<file path="config.mk">
export PLATFORM = asap7
export DESIGN_NAME = exec_cc_mreg
export DESIGN_NICKNAME = d
export VERILOG_FILES = /design/src/rtl/y86_pkg.sv /design/src/rtl/y86_cond.sv /design/src/rtl/exec_cc_mreg.sv
export SDC_FILE = /design/constraint.sdc
export NUM_CORES = 1
export LEC_CHECK = 0
export ABC_AREA = 1
export BUFFER_PORTS_ARGS = -buffer_cell BUFx3_ASAP7_75t_R
export CAP_MARGIN = 20
export CORE_MARGIN = 1
export CORE_UTILIZATION = 40
export CORNER = TC
export CTS_CLUSTER_DIAMETER = 5
export DETAILED_ROUTE_END_ITERATION = 10
export PLACE_DENSITY = 0.72
export SYNTH_ARGS = -nofsm -noshare
export SYNTH_HDL_FRONTEND = slang
export SYNTH_HIERARCHICAL = 1
export SYNTH_MINIMUM_KEEP_SIZE = 0
export SYNTH_SLANG_ARGS = --single-unit
export TNS_END_PERCENT = 20
</file>
<file path="constraint.sdc">
# times in ps, capacitances in fF
create_clock -name clk -period 240 [get_ports clk]
set_input_delay 24 -clock clk [delete_from_list [all_inputs] [get_ports clk]]
set_output_delay 24 -clock clk [all_outputs]
set_load 5 [all_outputs]
</file>
<file path="src/rtl/y86_pkg.sv">
// y86_pkg: shared Y86-64 definitions used by the execute stage and by any
// block that evaluates conditions: instruction codes, status codes, the
// "no register" ID, ALU op encodings, condition ifun codes, the
// condition-code struct and the E/M bubble constants.
package y86_pkg;

  // Instruction codes
  localparam logic [3:0] IHALT   = 4'h0;
  localparam logic [3:0] INOP    = 4'h1;
  localparam logic [3:0] IRRMOVQ = 4'h2;
  localparam logic [3:0] IIRMOVQ = 4'h3;
  localparam logic [3:0] IRMMOVQ = 4'h4;
  localparam logic [3:0] IMRMOVQ = 4'h5;
  localparam logic [3:0] IOPQ    = 4'h6;
  localparam logic [3:0] IJXX    = 4'h7;
  localparam logic [3:0] ICALL   = 4'h8;
  localparam logic [3:0] IRET    = 4'h9;
  localparam logic [3:0] IPUSHQ  = 4'hA;
  localparam logic [3:0] IPOPQ   = 4'hB;

  // Status codes
  localparam logic [2:0] SAOK = 3'd1;
  localparam logic [2:0] SHLT = 3'd2;
  localparam logic [2:0] SADR = 3'd3;
  localparam logic [2:0] SINS = 3'd4;

  // Register ID meaning "no destination"
  localparam logic [3:0] RNONE = 4'hF;

  // ALU operations
  localparam logic [2:0] ALUADD = 3'd0;
  localparam logic [2:0] ALUSUB = 3'd1;
  localparam logic [2:0] ALUAND = 3'd2;
  localparam logic [2:0] ALUXOR = 3'd3;

  // Condition ifun codes shared by jXX and cmovXX
  localparam logic [3:0] C_YES = 4'd0;
  localparam logic [3:0] C_LE  = 4'd1;
  localparam logic [3:0] C_L   = 4'd2;
  localparam logic [3:0] C_E   = 4'd3;
  localparam logic [3:0] C_NE  = 4'd4;
  localparam logic [3:0] C_GE  = 4'd5;
  localparam logic [3:0] C_G   = 4'd6;

  typedef struct packed {
    logic zf;
    logic sf;
    logic of;
  } cc_t;

  localparam cc_t CC_RESET = '{zf: 1'b1, sf: 1'b0, of: 1'b0};

  // Contents of an empty (bubbled) E/M slot
  localparam logic [3:0] BUB_ICODE = INOP;
  localparam logic [2:0] BUB_STAT  = SAOK;

endpackage

</file>
<file path="src/rtl/y86_cond.sv">
// y86_cond: combinational condition evaluator.
// Ports:
//   ifun - condition code field of a jXX / cmovXX instruction
//   cc   - condition-code flags {zf, sf, of}
//   cnd  - 1 when the condition holds; unused ifun values give 0
module y86_cond
  import y86_pkg::*;
(
  input  logic [3:0] ifun,
  input  cc_t        cc,
  output logic       cnd
);

  logic lt;
  assign lt = cc.sf ^ cc.of;  // signed "less than" after a compare

  always_comb begin
    cnd = 1'b0;
    case (ifun)
      C_YES:   cnd = 1'b1;
      C_LE:    cnd = lt | cc.zf;
      C_L:     cnd = lt;
      C_E:     cnd = cc.zf;
      C_NE:    cnd = ~cc.zf;
      C_GE:    cnd = ~lt;
      C_G:     cnd = ~lt & ~cc.zf;
      default: cnd = 1'b0;
    endcase
  end

endmodule

</file>
<file path="src/rtl/exec_cc_mreg.sv">
// exec_cc_mreg: back half of the Y86-64 execute stage.
// Derives ZF/SF/OF from the ALU operands/result, holds the condition-code
// register, evaluates the jXX/cmovXX condition against the stored flags,
// and captures execute results into the E/M pipeline register.
// Ports:
//   clk, rst_n                - clock, async active-low reset
//   e_icode/e_ifun/e_stat     - instruction in E
//   alu_ctrl/alu_x/alu_y/alu_result - ALU op, operands and result
//   e_valA, e_dstE, e_dstM    - values passed through to M
//   m_exc, w_exc              - exception in M / W, blocks CC update
//   m_stall, m_bubble         - E/M hold / bubble injection (bubble wins)
//   e_cnd, e_dstE_fwd         - combinational condition and squashed dstE
//   cc_zf, cc_sf, cc_of       - condition-code register
//   m_*                       - E/M pipeline register outputs
module exec_cc_mreg
  import y86_pkg::*;
#(
  parameter int N = 64
) (
  input  logic         clk,
  input  logic         rst_n,
  input  logic [3:0]   e_icode,
  input  logic [3:0]   e_ifun,
  input  logic [2:0]   e_stat,
  input  logic [2:0]   alu_ctrl,
  input  logic [N-1:0] alu_x,
  input  logic [N-1:0] alu_y,
  input  logic [N-1:0] alu_result,
  input  logic [N-1:0] e_valA,
  input  logic [3:0]   e_dstE,
  input  logic [3:0]   e_dstM,
  input  logic         m_exc,
  input  logic         w_exc,
  input  logic         m_stall,
  input  logic         m_bubble,
  output logic         e_cnd,
  output logic [3:0]   e_dstE_fwd,
  output logic         cc_zf,
  output logic         cc_sf,
  output logic         cc_of,
  output logic [3:0]   m_icode,
  output logic [2:0]   m_stat,
  output logic [3:0]   m_dstE,
  output logic [3:0]   m_dstM,
  output logic [N-1:0] m_valE,
  output logic [N-1:0] m_valA,
  output logic         m_cnd
);

  cc_t  cc;
  cc_t  flags;
  logic set_cc;

  logic x_sign, y_sign, r_sign;
  assign x_sign = alu_x[N-1];
  assign y_sign = alu_y[N-1];
  assign r_sign = alu_result[N-1];

  // Overflow: operands whose signs allow overflow, and a result whose sign
  // differs from x. For sub the operand signs must differ since y is negated.
  always_comb begin
    flags.zf = (alu_result == '0);
    flags.sf = r_sign;
    flags.of = 1'b0;
    case (alu_ctrl)
      ALUADD:  flags.of = (x_sign == y_sign) && (r_sign != x_sign);
      ALUSUB:  flags.of = (x_sign != y_sign) && (r_sign != x_sign);
      ALUAND,
      ALUXOR:  flags.of = 1'b0;
      default: flags    = '0;  // undefined ops clear every flag
    endcase
  end

  // A younger OPq must not modify CC once an older instruction has faulted.
  assign set_cc = (e_icode == IOPQ) && !m_exc && !w_exc;

  always_ff @(posedge clk or negedge rst_n) begin
    if (!rst_n) begin
      cc <= CC_RESET;
    end else if (set_cc) begin
      cc <= flags;
    end
  end

  assign cc_zf = cc.zf;
  assign cc_sf = cc.sf;
  assign cc_of = cc.of;

  // Condition reads only the stored CC, so an OPq never sees its own flags.
  y86_cond u_cond (
    .ifun (e_ifun),
    .cc   (cc),
    .cnd  (e_cnd)
  );

  // A cmov whose condition fails writes nothing.
  assign e_dstE_fwd = ((e_icode == IRRMOVQ) && !e_cnd) ? RNONE : e_dstE;

  always_ff @(posedge clk or negedge rst_n) begin
    if (!rst_n) begin
      m_icode <= BUB_ICODE;
      m_stat  <= BUB_STAT;
      m_cnd   <= 1'b0;
      m_valE  <= '0;
      m_valA  <= '0;
      m_dstE  <= RNONE;
      m_dstM  <= RNONE;
    end else if (m_bubble) begin
      m_icode <= BUB_ICODE;
      m_stat  <= BUB_STAT;
      m_cnd   <= 1'b0;
      m_valE  <= '0;
      m_valA  <= '0;
      m_dstE  <= RNONE;
      m_dstM  <= RNONE;
    end else if (!m_stall) begin
      m_icode <= e_icode;
      m_stat  <= e_stat;
      m_cnd   <= e_cnd;
      m_valE  <= alu_result;
      m_valA  <= e_valA;
      m_dstE  <= e_dstE_fwd;
      m_dstM  <= e_dstM;
    end
  end

endmodule

</file>
# Yosys cells after proc, flatten, opt, wreduce, memory -nomap -nowiden
# Cells that the tools add are included.
# classes
eq_ne,15
mux,18
bitwise_logic,5
n_reduce_logical,12
# op_table
cell,count
64-bit 2-to-1 mux,4
64-bit logical NOT,1
4-bit 2-to-1 mux,7
"4-bit by 3-bit == test with 1-bit output, second input constant",4
"4-bit by 2-bit == test with 1-bit output, second input constant",3
1-bit case mux with 7 select lines,1
"3-bit by 2-bit == test with 1-bit output, second input constant",2
3-bit 2-to-1 mux,2
1-bit logical AND,5
"4-bit by 1-bit == test with 1-bit output, second input constant",1
4-bit logical NOT,1
4-bit OR reduction,1
"3-bit by 1-bit == test with 1-bit output, second input constant",1
1-bit logical NOT,3
3-bit logical NOT,1
1-bit 2-to-1 mux,2
2-bit 2-to-1 mux,1
1-bit inequality test,2
"2-bit by 1-bit inequality test with 1-bit output, second input constant",1
1-bit inverter,2
1-bit case mux with 2 select lines,1
1-bit bitwise AND,1
1-bit == test,1
1-bit bitwise OR,1
1-bit bitwise XOR,1
# totals
reg_bits,147
in_bits,284

# Logic depth before layout (Yosys ltp)
# Gate-level depths: netlist of run 1.
# logic_depth
word_depth,9
mapped_depth,8

# Cells and area by module
# Netlist of run 1, hierarchy kept.
# modules_own_cells
module,instances,cells_per_inst,area_each_um2,seq_area_each_um2
exec_cc_mreg,1,575,95.120,55.725
y86_cond,1,16,1.677,0.000

# Worst setup path before layout of run 1
# OpenSTA, ideal clock, no wires.
# synth_timing
path_kind,flip-flop to output port
from,"reg, netlist name cc_of"
to,out e_dstE_fwd[0]
arrival_time_ps,272.1
t_required_ps,216.0
path_slack_ps,-56.1
path_stages_with_launch,9
n_path_buf,0
cell_sequence,DFFASRHQNx1 > INVx1 > AND2x2 > OAI21x1 > OAI21x1 > NOR2x2 > OR2x2 > OA21x2 > INVx1
# synth_between
elab_chain_cells,7
# synth_lines
item,line,source
1-bit bitwise XOR *,y86_cond.sv:15,"assign lt = cc.sf ^ cc.of; // signed ""less than"" after a compare"
1-bit inverter,"y86_cond.sv:25, y86_cond.sv:26",
1-bit bitwise AND,y86_cond.sv:26,C_G: cnd = ~lt & ~cc.zf;
1-bit case mux with 7 select lines *,y86_cond.sv:19,case (ifun)
named net e_cnd,exec_cc_mreg.sv:36,"output logic e_cnd,"
1-bit logical NOT *,exec_cc_mreg.sv:97,assign e_dstE_fwd = ((e_icode == IRRMOVQ) && !e_cnd) ? RNONE : e_dstE;
1-bit logical AND *,exec_cc_mreg.sv:97,
4-bit 2-to-1 mux *,exec_cc_mreg.sv:97,
to (decl),exec_cc_mreg.sv:37,"output logic [3:0] e_dstE_fwd,"
# The timed path passes the listed nets; every way through them passes the cells marked *.

# Worst setup path after layout of run 1
# layout_timing
from,"reg, netlist name cc_of"
to,out e_dstE_fwd[1]
# layout_between
elab_chain_cells,7
# layout_lines
item,line
1-bit bitwise XOR *,y86_cond.sv:15
1-bit inverter,"y86_cond.sv:25, y86_cond.sv:26"
1-bit bitwise AND,y86_cond.sv:26
1-bit case mux with 7 select lines *,y86_cond.sv:19
1-bit logical NOT *,exec_cc_mreg.sv:97
1-bit logical AND *,exec_cc_mreg.sv:97
4-bit 2-to-1 mux *,exec_cc_mreg.sv:97
# Mark *: on every way between the ends. The rest lies on a longest branch, timed or not.

==> results.yml, run 1 <==
logic_synthesis:
  ys_seq_area_share_pct: 57.6
  synth_xor_area_share_pct: 0.346
  yosysTopAreaCellShare_pct: 57.6
  synthSimpleGateAreaFrac_pct: 7.77
  synth_area_leader_cell: "DFFASRHQNx1"
  synth_cell_types: 27
  ys_ff_latch: 147
  synth_compound_area_share_pct: 22.7
  synth_common_cells: "163 x INVx1, 147 x DFFASRHQNx1, 77 x AO22x2"
  avgSynthCellArea_um2: 0.164
  yosysWarnings: 33
  synth_area_leaders: "DFFASRHQNx1 58%, AO22x2 12%, AO22x1 7.9%"
  synth_fa_ha_area_share_pct: 0
  yosysMostFrequentCell: "INVx1"
  ys.flop_type: "DFFASRHQNx1"
  synth_comb_area_leader: "compound AO/OA/AOI/OAI gates"
  netlist_area_um2: 96.8
  syn_inst: 591
  ys_async_sr_fraction_pct: 100
placed_design:
  gp_congestion: 0.566
  dp_hpwl_um: 1920
  numPortBuffers: 309
drt:
  dr_total_vias: 9455
  drt-initial-drc-count: 146
  drc: 0
  ant_nets: 0
  wl_per_cell_um: 1.89
  vias_per_cell: 5.84
  wirelength_um: 3050
  drtPass1Iterations: 4
global_route:
  grt_pass1_wl_um: 4240
  grt_pass1_vias: 8161
  grt_overflow_total: 0
  track_usage_pct: 10.9
  grt_max_degree: 81
job:
  maxCapViolations: 0
sta:
  hold_viol: 0
  setup_tns_ps: -621
  min_period_ps: 349
  setup_viol: 9
  fmax_mhz: 2870
  fin_ws_ps: -109
  hold_slack_ps: 4.46
  worstMarginPinSlew_ps: 166
  slew_headroom_pct: 48.2
  rsz0062_at_grt: "true"
  fin_skew_ps: 4.64
  fin_crit_sh_pct: 145
  slew_violations: 0
setup_path:
  path_max_fanout: 4
  cp.arrival_ps: 325
  critPathKind: "flop to output pin"
  setup.worst_path.end_class: "output pin"
  cp.required_ps: 216
  start_kind: "flop"
clock_network:
  clkTransAtPathRegs_ps: 16
  cts-root-buf: "BUFx4"
  cts_made_buffers: 17
  cts_tree: "done"
  clock_path_buffers: 2
  h-tree-depth: 4
  clk_latency_ps: 84
  cts_sinks: 147
layout:
  syn_to_final_growth_pct: 76.3
  antennaDiodeCount: 0
  drive_gt1_share_pct: 59.9
  layout.nets: 1776
worst_hold_path:
  min_path_type: "primary input to flop"
floorplan:
  die_y_um: 17.6
  num_rows: 57
  core_um2: 239
  ios: 436
  die_w_um: 17.6
  die_area_um2: 308
  floorplan.initialDensity_pct: 40.6
power_and_ir_drop:
  powerDensity_nw_per_um2: 10500
  vdd_ir_drop_max_v: 0.00587
  p_leak_nw: 135
status:
  status: "complete, but fails checks"
  violations: "negative setup slack"
==> critical path, stage by stage (launching register included) <==
cell and delay (ps):
DFFASRHQNx1 69, INVx3 19, XOR2x1 24, NAND2x1 12, AOI21x1 17, NOR2x2 15, OR2x2 29, OA21x2 28
INVx2 9, BUFx6f 18
==> state kept, by name (all words and copies together), names as in the netlist <==
signal	flops
m_cnd	1
cc_of	1
m_icode	4
cc_sf	1
m_dstM	4
m_dstE	4
cc_zf	1
m_valA	64
m_stat	3
m_valE	64
==> layout make-up <==
| type | instances | area [um^2] |
|---|---|---|
| Clock buffer | 19 | 3.75 |
| Sequential cell | 147 | 55.7 |
| Multi-Input combinational cell | 246 | 29.8 |
| Tap cell | 114 | 3.32 |
| Inverter | 166 | 7.44 |
| Tie cell | 147 | 6.43 |
| Fill cell | 1074 | 67.9 |
| Clock inverter | 13 | 2.27 |
| Timing Repair Buffer | 767 | 61.9 |
==> per-stage QoR <==
step | cells | area [um^2] | utilization, % | power (mW) | worst slack [ps]
2_1_floorplan | 737 | 103 | - | 0.797 | -28.3
3_3_place_gp | 1142 | 132 | 55.1 | 0.964 | -20.8
3_5_place_dp | 1142 | 132 | 55.1 | 0.966 | -21.9
4_1_cts | 1416 | 156 | 65.2 | 1.72 | -111
5_1_grt | 1619 | 171 | 71.5 | 1.84 | -120
6_report | 1619 | 171 | 71.5 | 1.79 | -109
==> per-layer routing <==
| metal | global-route usage [%] | vias up | wire length, um |
|---|---|---|---|
| M4 | 7.54 | 154 | 498 |
| M6 | 0 | 0 | 0 |
| M2 | 23.5 | 4948 | 984 |
| M5 | 3.33 | 0 | 132 |
| M1 | - | 3548 | - |
| M3 | 19.7 | 805 | 1440 |
| M7 | 0 | - | 0 |
==> where the power goes <==
part | internal, mW | switching (mW) | leakage (nW) | total, mW
combinational | 0.272 | 0.272 | 104 | 0.545
sequential | 0.538 | 0.0155 | 23.1 | 0.554
clock | 0.359 | 0.333 | 7.37 | 0.691
==> worst paths after layout <==
| path | start | end | slack (ps) | cells after the start |
|---|---|---|---|---|
| max | cc_of$_DFFE_PN0P_ | e_dstE_fwd[1] | -109 | 9 |
| min | m_bubble | m_dstM[3]$_DFFE_PN1P_ | 4 | 4 |
| max reg2reg | cc_of$_DFFE_PN0P_ | m_dstE[1]$_DFFE_PN1P_ | -29 | 9 |
| min reg2reg | m_dstE[1]$_DFFE_PN1P_ | m_dstE[1]$_DFFE_PN1P_ | 59 | 1 |
| max in group asynchronous | rst_n | m_valE[53]$_DFFE_PN0P_ | 156 | 5 |
| min in group asynchronous | rst_n | m_valE[47]$_DFFE_PN0P_ | 14 | 5 |
==> what timing repair did <==
action / in CTS / in global routing
hold endpoints to repair: 176 / 68
pin swaps: 6 / 2
hold buffers: 238 / 202
gates resized for setup: 11 / 4
cloned: 0 / 0
setup buffers: 4 / 1
setup endpoints to repair: 10 / 11
==> placed cells by master, fill, tap and decap left out, types with 5 or more instances in the layout <==
| cell | synthesis | routed |
|---|---|---|
| BUFx6f | 2 | 11 |
| AO22x2 | 77 | 77 |
| AO21x1 | 13 | 13 |
| AO22x1 | 58 | 58 |
| BUFx2 | 13 | 440 |
| NAND2x1 | 22 | 22 |
| INVx2 | 2 | 8 |
| DFFASRHQNx1 | 147 | 147 |
| BUFx10 | 0 | 20 |
| TIEHIx1 | 1 | 147 |
| INVx1 | 163 | 156 |
| INVx6 | 0 | 5 |
| NOR2x1 | 42 | 42 |
| BUFx3 | 7 | 310 |
==> logic make-up (layout without fill, tap and decap cells) <==
kind of cell	after synthesis	count (layout)
buffers and inverters	197	965
AND/OR/NAND/NOR	80	80
other	1	147
XOR/XNOR	2	2
AO/OA/AOI/OAI	164	164
flip-flops	147	147
(Power assumes the default switching activity.)
==> inputs of run 2 (changes only) <==
Settings changed: CORE_UTILIZATION 40 to 42, PLACE_DENSITY 0.72 to 0.75.
==> results.yml, run 2 (synthesis gave the netlist of run 1 again) <==
status:
  status: "complete, but fails checks"
  violations: "negative setup slack"
sta:
  fin_skew_ps: 3.88
  slew_headroom_pct: 60.2
  hold_viol: 0
  fin_crit_sh_pct: 146
  slew_violations: 0
  fmax_mhz: 2860
  fin_ws_ps: -110
  setup_tns_ps: -616
  setup_viol: 9
  worstMarginPinSlew_ps: 127
  min_period_ps: 350
  rsz0062_at_grt: "true"
clock_network:
  clkTransAtPathRegs_ps: 19
  clk_latency_ps: 84
  cts_sinks: 147
  h-tree-depth: 4
  cts_made_buffers: 17
  cts-root-buf: "BUFx4"
  cts_tree: "done"
  clock_path_buffers: 2
drt:
  drc: 0
  ant_nets: 0
  wirelength_um: 3360
  wl_per_cell_um: 2.07
  drt-initial-drc-count: 186
  dr_total_vias: 9796
  vias_per_cell: 6.05
  drtPass1Iterations: 5
floorplan:
  core_um2: 225
  floorplan.initialDensity_pct: 43.1
  die_y_um: 17.2
  die_area_um2: 295
  ios: 436
  die_w_um: 17.2
  num_rows: 55
global_route:
  grt_pass1_vias: 8367
  track_usage_pct: 11.8
  grt_max_degree: 48
  grt_overflow_total: 0
  grt_pass1_wl_um: 4420
power_and_ir_drop:
  comb_power_share_pct: 30.3
  pwr-share-clk_pct: 39.1
  swShare_pct: 34.6
  seq_power_share_pct: 30.5
  vdd_ir_drop_max_v: 0.00466
  p_int_mw: 1.19
  powerDensity_nw_per_um2: 10600
  p_leak_nw: 136
  netSwitchingPower_uw: 629
layout:
  final_cell_mix: "437 x BUFx2, 317 x BUFx3, 156 x INVx1, 147 x DFFASRHQNx1, 147 x TIEHIx1"
  syn_to_final_growth_pct: 76.5
  reg_top3: "m_valA x64, m_valE x64"
  drive_gt1_share_pct: 60.0
  design_area_um2: 171
  layout.nets: 1780
  final_common_cell: "BUFx2"
  fillers: 829
  antennaDiodeCount: 0
placed_design:
  place_ws_ps: -23.8
  dp_hpwl_um: 1970
  placed_area_um2: 132
  numPortBuffers: 309
  gp_congestion: 0.557
setup_path:
  path_max_fanout: 4
  path_cells: "INVx3, XOR2x1, NAND2x1, AOI21x1, NOR2x2, OR2x2, OA21x2, INVx2, BUFx6f"
  slowest_stage: "DFFASRHQNx1"
  cp.arrival_ps: 326
  start_kind: "flop"
  slowest_delay_ps: 69
  cp.required_ps: 216
  setup.worst_path.end_class: "output pin"
  critPathKind: "flop to output pin"
job:
  maxCapViolations: 0
worst_hold_path:
  min_path_type: "primary input to flop"
[run 2: cell count changes in the layout (fill, tap and decap cells not counted), moves of 2 or more]
cell and change:
INVx3 -2, BUFx3 +7, BUFx2 -3, CKINVDCx6p67 -2, BUFx6f +3
[run 2: timing repair]
item / CTS / global route
pin swaps: 4 / 1
hold buffers: 238 / 199
hold endpoints to repair: 215 / 68
endpoints found under the setup margin: 9 / 10
setup buffers: 4 / 0
gates resized for setup: 10 / 1
[run 2: path summary, 6_finish.rpt]
path                                         end  slack (ps)  cells after the start                   from
max in group asynchronous  m_dstM[1]$_DFFE_PN1P_         127                      5                  rst_n
min                        m_dstE[3]$_DFFE_PN1P_           3                      3               m_bubble
max reg2reg                m_dstE[1]$_DFFE_PN1P_         -31                      9      cc_of$_DFFE_PN0P_
min reg2reg                m_dstE[0]$_DFFE_PN1P_          59                      1  m_dstE[0]$_DFFE_PN1P_
max                                e_dstE_fwd[1]        -110                      9      cc_of$_DFFE_PN0P_
min in group asynchronous  m_valE[8]$_DFFE_PN0P_          14                      5                  rst_n
[run 2: power groups by stage]
stage,Combinational [mW],Sequential [mW],Clock (mW)
6_report,0.551,0.554,0.710
4_1_cts,0.478,0.554,0.708
3_3_place_gp,0.404,0.564,0
3_5_place_dp,0.406,0.565,0
2_1_floorplan,0.233,0.564,0
5_1_grt,0.569,0.556,0.734
[run 2: worst max-delay path, delay by kind of cell (launching register included)]
kind            cells  cell delay, ps
compound gates      2              47
xor+xnor            1              25
simple gates        3              55
flops               1              69
buf+inv             3              45
[run 2: area by class of cell]
cell class              count  area, um^2  area share (%)
repair buffers            771        62.3            36.5
flip-flops and latches    147        55.7            32.6
multi-input cells         246        29.8            17.4
inverters                 166        7.44            4.35
tie cells                 147        6.43            3.76
clock buffers              20        3.98            2.33
well taps                 110        3.21            1.88
clock inverters            12        1.97            1.15
[run 2: per-layer routing]
metal	up-vias	global-route usage, %	routed length, um
M1	3557	-	-
M2	5170	25.0	1030
M3	925	22.1	1680
M4	142	7.42	515
M5	2	4.16	128
M6	0	0	1
M7	-	0	0
[run 2: per-stage QoR]
stage | total power [mW] | instances | hold slack, ps | utilization [%]
final | 1.82 | 1619 | 3.09 | 76.1
after global routing | 1.86 | 1619 | 1.01 | 76.1
after CTS | 1.74 | 1420 | -41.6 | 69.6
after detailed placement | 0.971 | 1146 | 43.2 | 58.9
after global placement | 0.969 | 1146 | 43.0 | 58.9
after floorplan | 0.797 | 737 | -2.67 | -
==> inputs of run 3 (changes only) <==
Settings changed: CTS_BUF_LIST from default to BUFx8_ASAP7_75t_R BUFx16f_ASAP7_75t_R, REMOVE_ABC_BUFFERS from default to 1.
==> results.yml, run 3 (synthesis gave the netlist of run 1 again) <==
sta:
  worstMarginPinSlew_ps: 163
  hold_slack_ps: 1.71
  fin_skew_ps: 4.30
  slew_violations: 0
  rsz0062_at_grt: "true"
  fmax_mhz: 2920
  fin_ws_ps: -102
  fin_crit_sh_pct: 143
  hold_viol: 0
  setup_tns_ps: -596
  setup_viol: 9
  min_period_ps: 342
  slew_headroom_pct: 49.2
floorplan:
  num_rows: 55
  ios: 436
  die_w_um: 17.2
  floorplan.initialDensity_pct: 43.1
  die_area_um2: 295
  die_y_um: 17.2
  core_um2: 225
global_route:
  grt_overflow_total: 0
  grt_pass1_vias: 8090
  grt_pass1_wl_um: 4300
  track_usage_pct: 11.4
  grt_max_degree: 80
layout:
  drive_gt1_share_pct: 57.0
  syn_to_final_growth_pct: 70.1
  design_area_um2: 165
  antennaDiodeCount: 0
  finish.utilization_pct: 73.3
  final_common_cell: "BUFx2"
  reg_top3: "m_valA x64, m_valE x64"
  layout.nets: 1678
  final_cell_mix: "343 x BUFx2, 313 x BUFx3, 158 x INVx1, 147 x DFFASRHQNx1, 147 x TIEHIx1"
placed_design:
  place_ws_ps: -31.1
  numPortBuffers: 309
  dp_hpwl_um: 1820
  placed_area_um2: 131
  gp_congestion: 0.545
clock_network:
  cts_sinks: 147
  cts_made_buffers: 17
  cts_tree: "done"
  clk_latency_ps: 76
  clkTransAtPathRegs_ps: 15
  clock_path_buffers: 2
  cts-root-buf: "BUFx8"
  h-tree-depth: 4
drt:
  dr_total_vias: 9176
  drc: 0
  vias_per_cell: 6.05
  wirelength_um: 2990
  wl_per_cell_um: 1.97
  wl_m4_um: 450
  drt-initial-drc-count: 130
  drtPass1Iterations: 4
  wirelength_m2_um: 979
  ant_nets: 0
  m3_length_um: 1410
status:
  status: "complete, but fails checks"
  violations: "negative setup slack"
setup_path:
  rr_startpoint: "cc_of$_DFFE_PN0P_"
  startpoint: "cc_of$_DFFE_PN0P_"
  path_cells: "INVx2, AND2x2, OAI21x1, OAI21x1, NOR2x2, OR2x2, OA21x2, INVx2, BUFx6f"
  start_kind: "flop"
  path_max_fanout: 4
  r2r-end: "m_dstE[1]$_DFFE_PN1P_"
  worstRegToRegCells: 9
  cp.arrival_ps: 318
  endpoint: "e_dstE_fwd[2]"
  slowest_delay_ps: 65
  cp.required_ps: 216
  slowest_stage: "DFFASRHQNx1"
  setup.worst_path.end_class: "output pin"
  critPathKind: "flop to output pin"
  r2r_slack_ps: -31
power_and_ir_drop:
  p_leak_nw: 128
  powerDensity_nw_per_um2: 11900
  vdd_ir_drop_max_v: 0.00563
worst_hold_path:
  min_path_type: "primary input to flop"
  hp-start: "e_valA[38]"
job:
  maxCapViolations: 0
## run 3: cell count changes in the layout (fill, tap and decap cells not counted), sizes merged
cell,before,now
BUF,791,688
CKINVDC,3,2
INV,175,177
## run 3: per-layer routing
| metal | up-vias | share of wire (%) | track usage (%) |
|---|---|---|---|
| M7 | - | 0 | 0 |
| M6 | 0 | 0 | 0 |
| M5 | 0 | 5.0 | 4.42 |
| M4 | 158 | 15 | 6.19 |
| M3 | 831 | 47 | 20.9 |
| M2 | 4834 | 33 | 25.0 |
| M1 | 3353 | - | - |
## run 3: worst min path at each step
stage                                         to  cells past startpoint
after floorplan                cc_zf$_DFFE_PN1P_                      0
after global placement    m_valE[41]$_DFFE_PN0P_                      1
after detailed placement  m_valE[41]$_DFFE_PN0P_                      1
after CTS                 m_valE[52]$_DFFE_PN0P_                      2
after global routing      m_valA[21]$_DFFE_PN0P_                      4
final                     m_valA[38]$_DFFE_PN0P_                      4
## run 3: where the power goes
part | switching (mW) | total [mW] | internal (mW)
Sequential | 0.0151 | 0.556 | 0.541
Combinational | 0.265 | 0.515 | 0.250
Clock | 0.353 | 0.881 | 0.528
Total | 0.633 | 1.95 | 1.32
## run 3: worst max-delay path: cells and delay by family (launching register included)
family          cells  cell delay [ps]
flops               1               65
simple gates        3               68
compound gates      3               58
buf+inv             3               49
## run 3: cell type report
cell class                 instances  area [um^2]
tie                              147         6.43
tap                              110         3.21
inverter                         166         7.41
multi-input combinational        246         29.8
sequential                       147         55.7
clock buffer                      19         5.66
timing repair buffer             669         54.8
clock inverter                    13         1.68
fill                             912         59.9
## run 3: timing repair
item                                   in CTS  in global routing
setup endpoints to repair                  10                  9
hold buffers                              235                108
resized for setup                           4                 13
setup buffers                               5                  1
pin swaps                                   5                  4
endpoints found under the hold margin     174                 53
## run 3: through the flow
stage          power (mW)  std cells
5_1_grt              2.00       1517
2_1_floorplan       0.780        706
6_report             1.95       1517
4_1_cts              1.91       1408
3_5_place_dp        0.964       1136
3_3_place_gp        0.961       1136
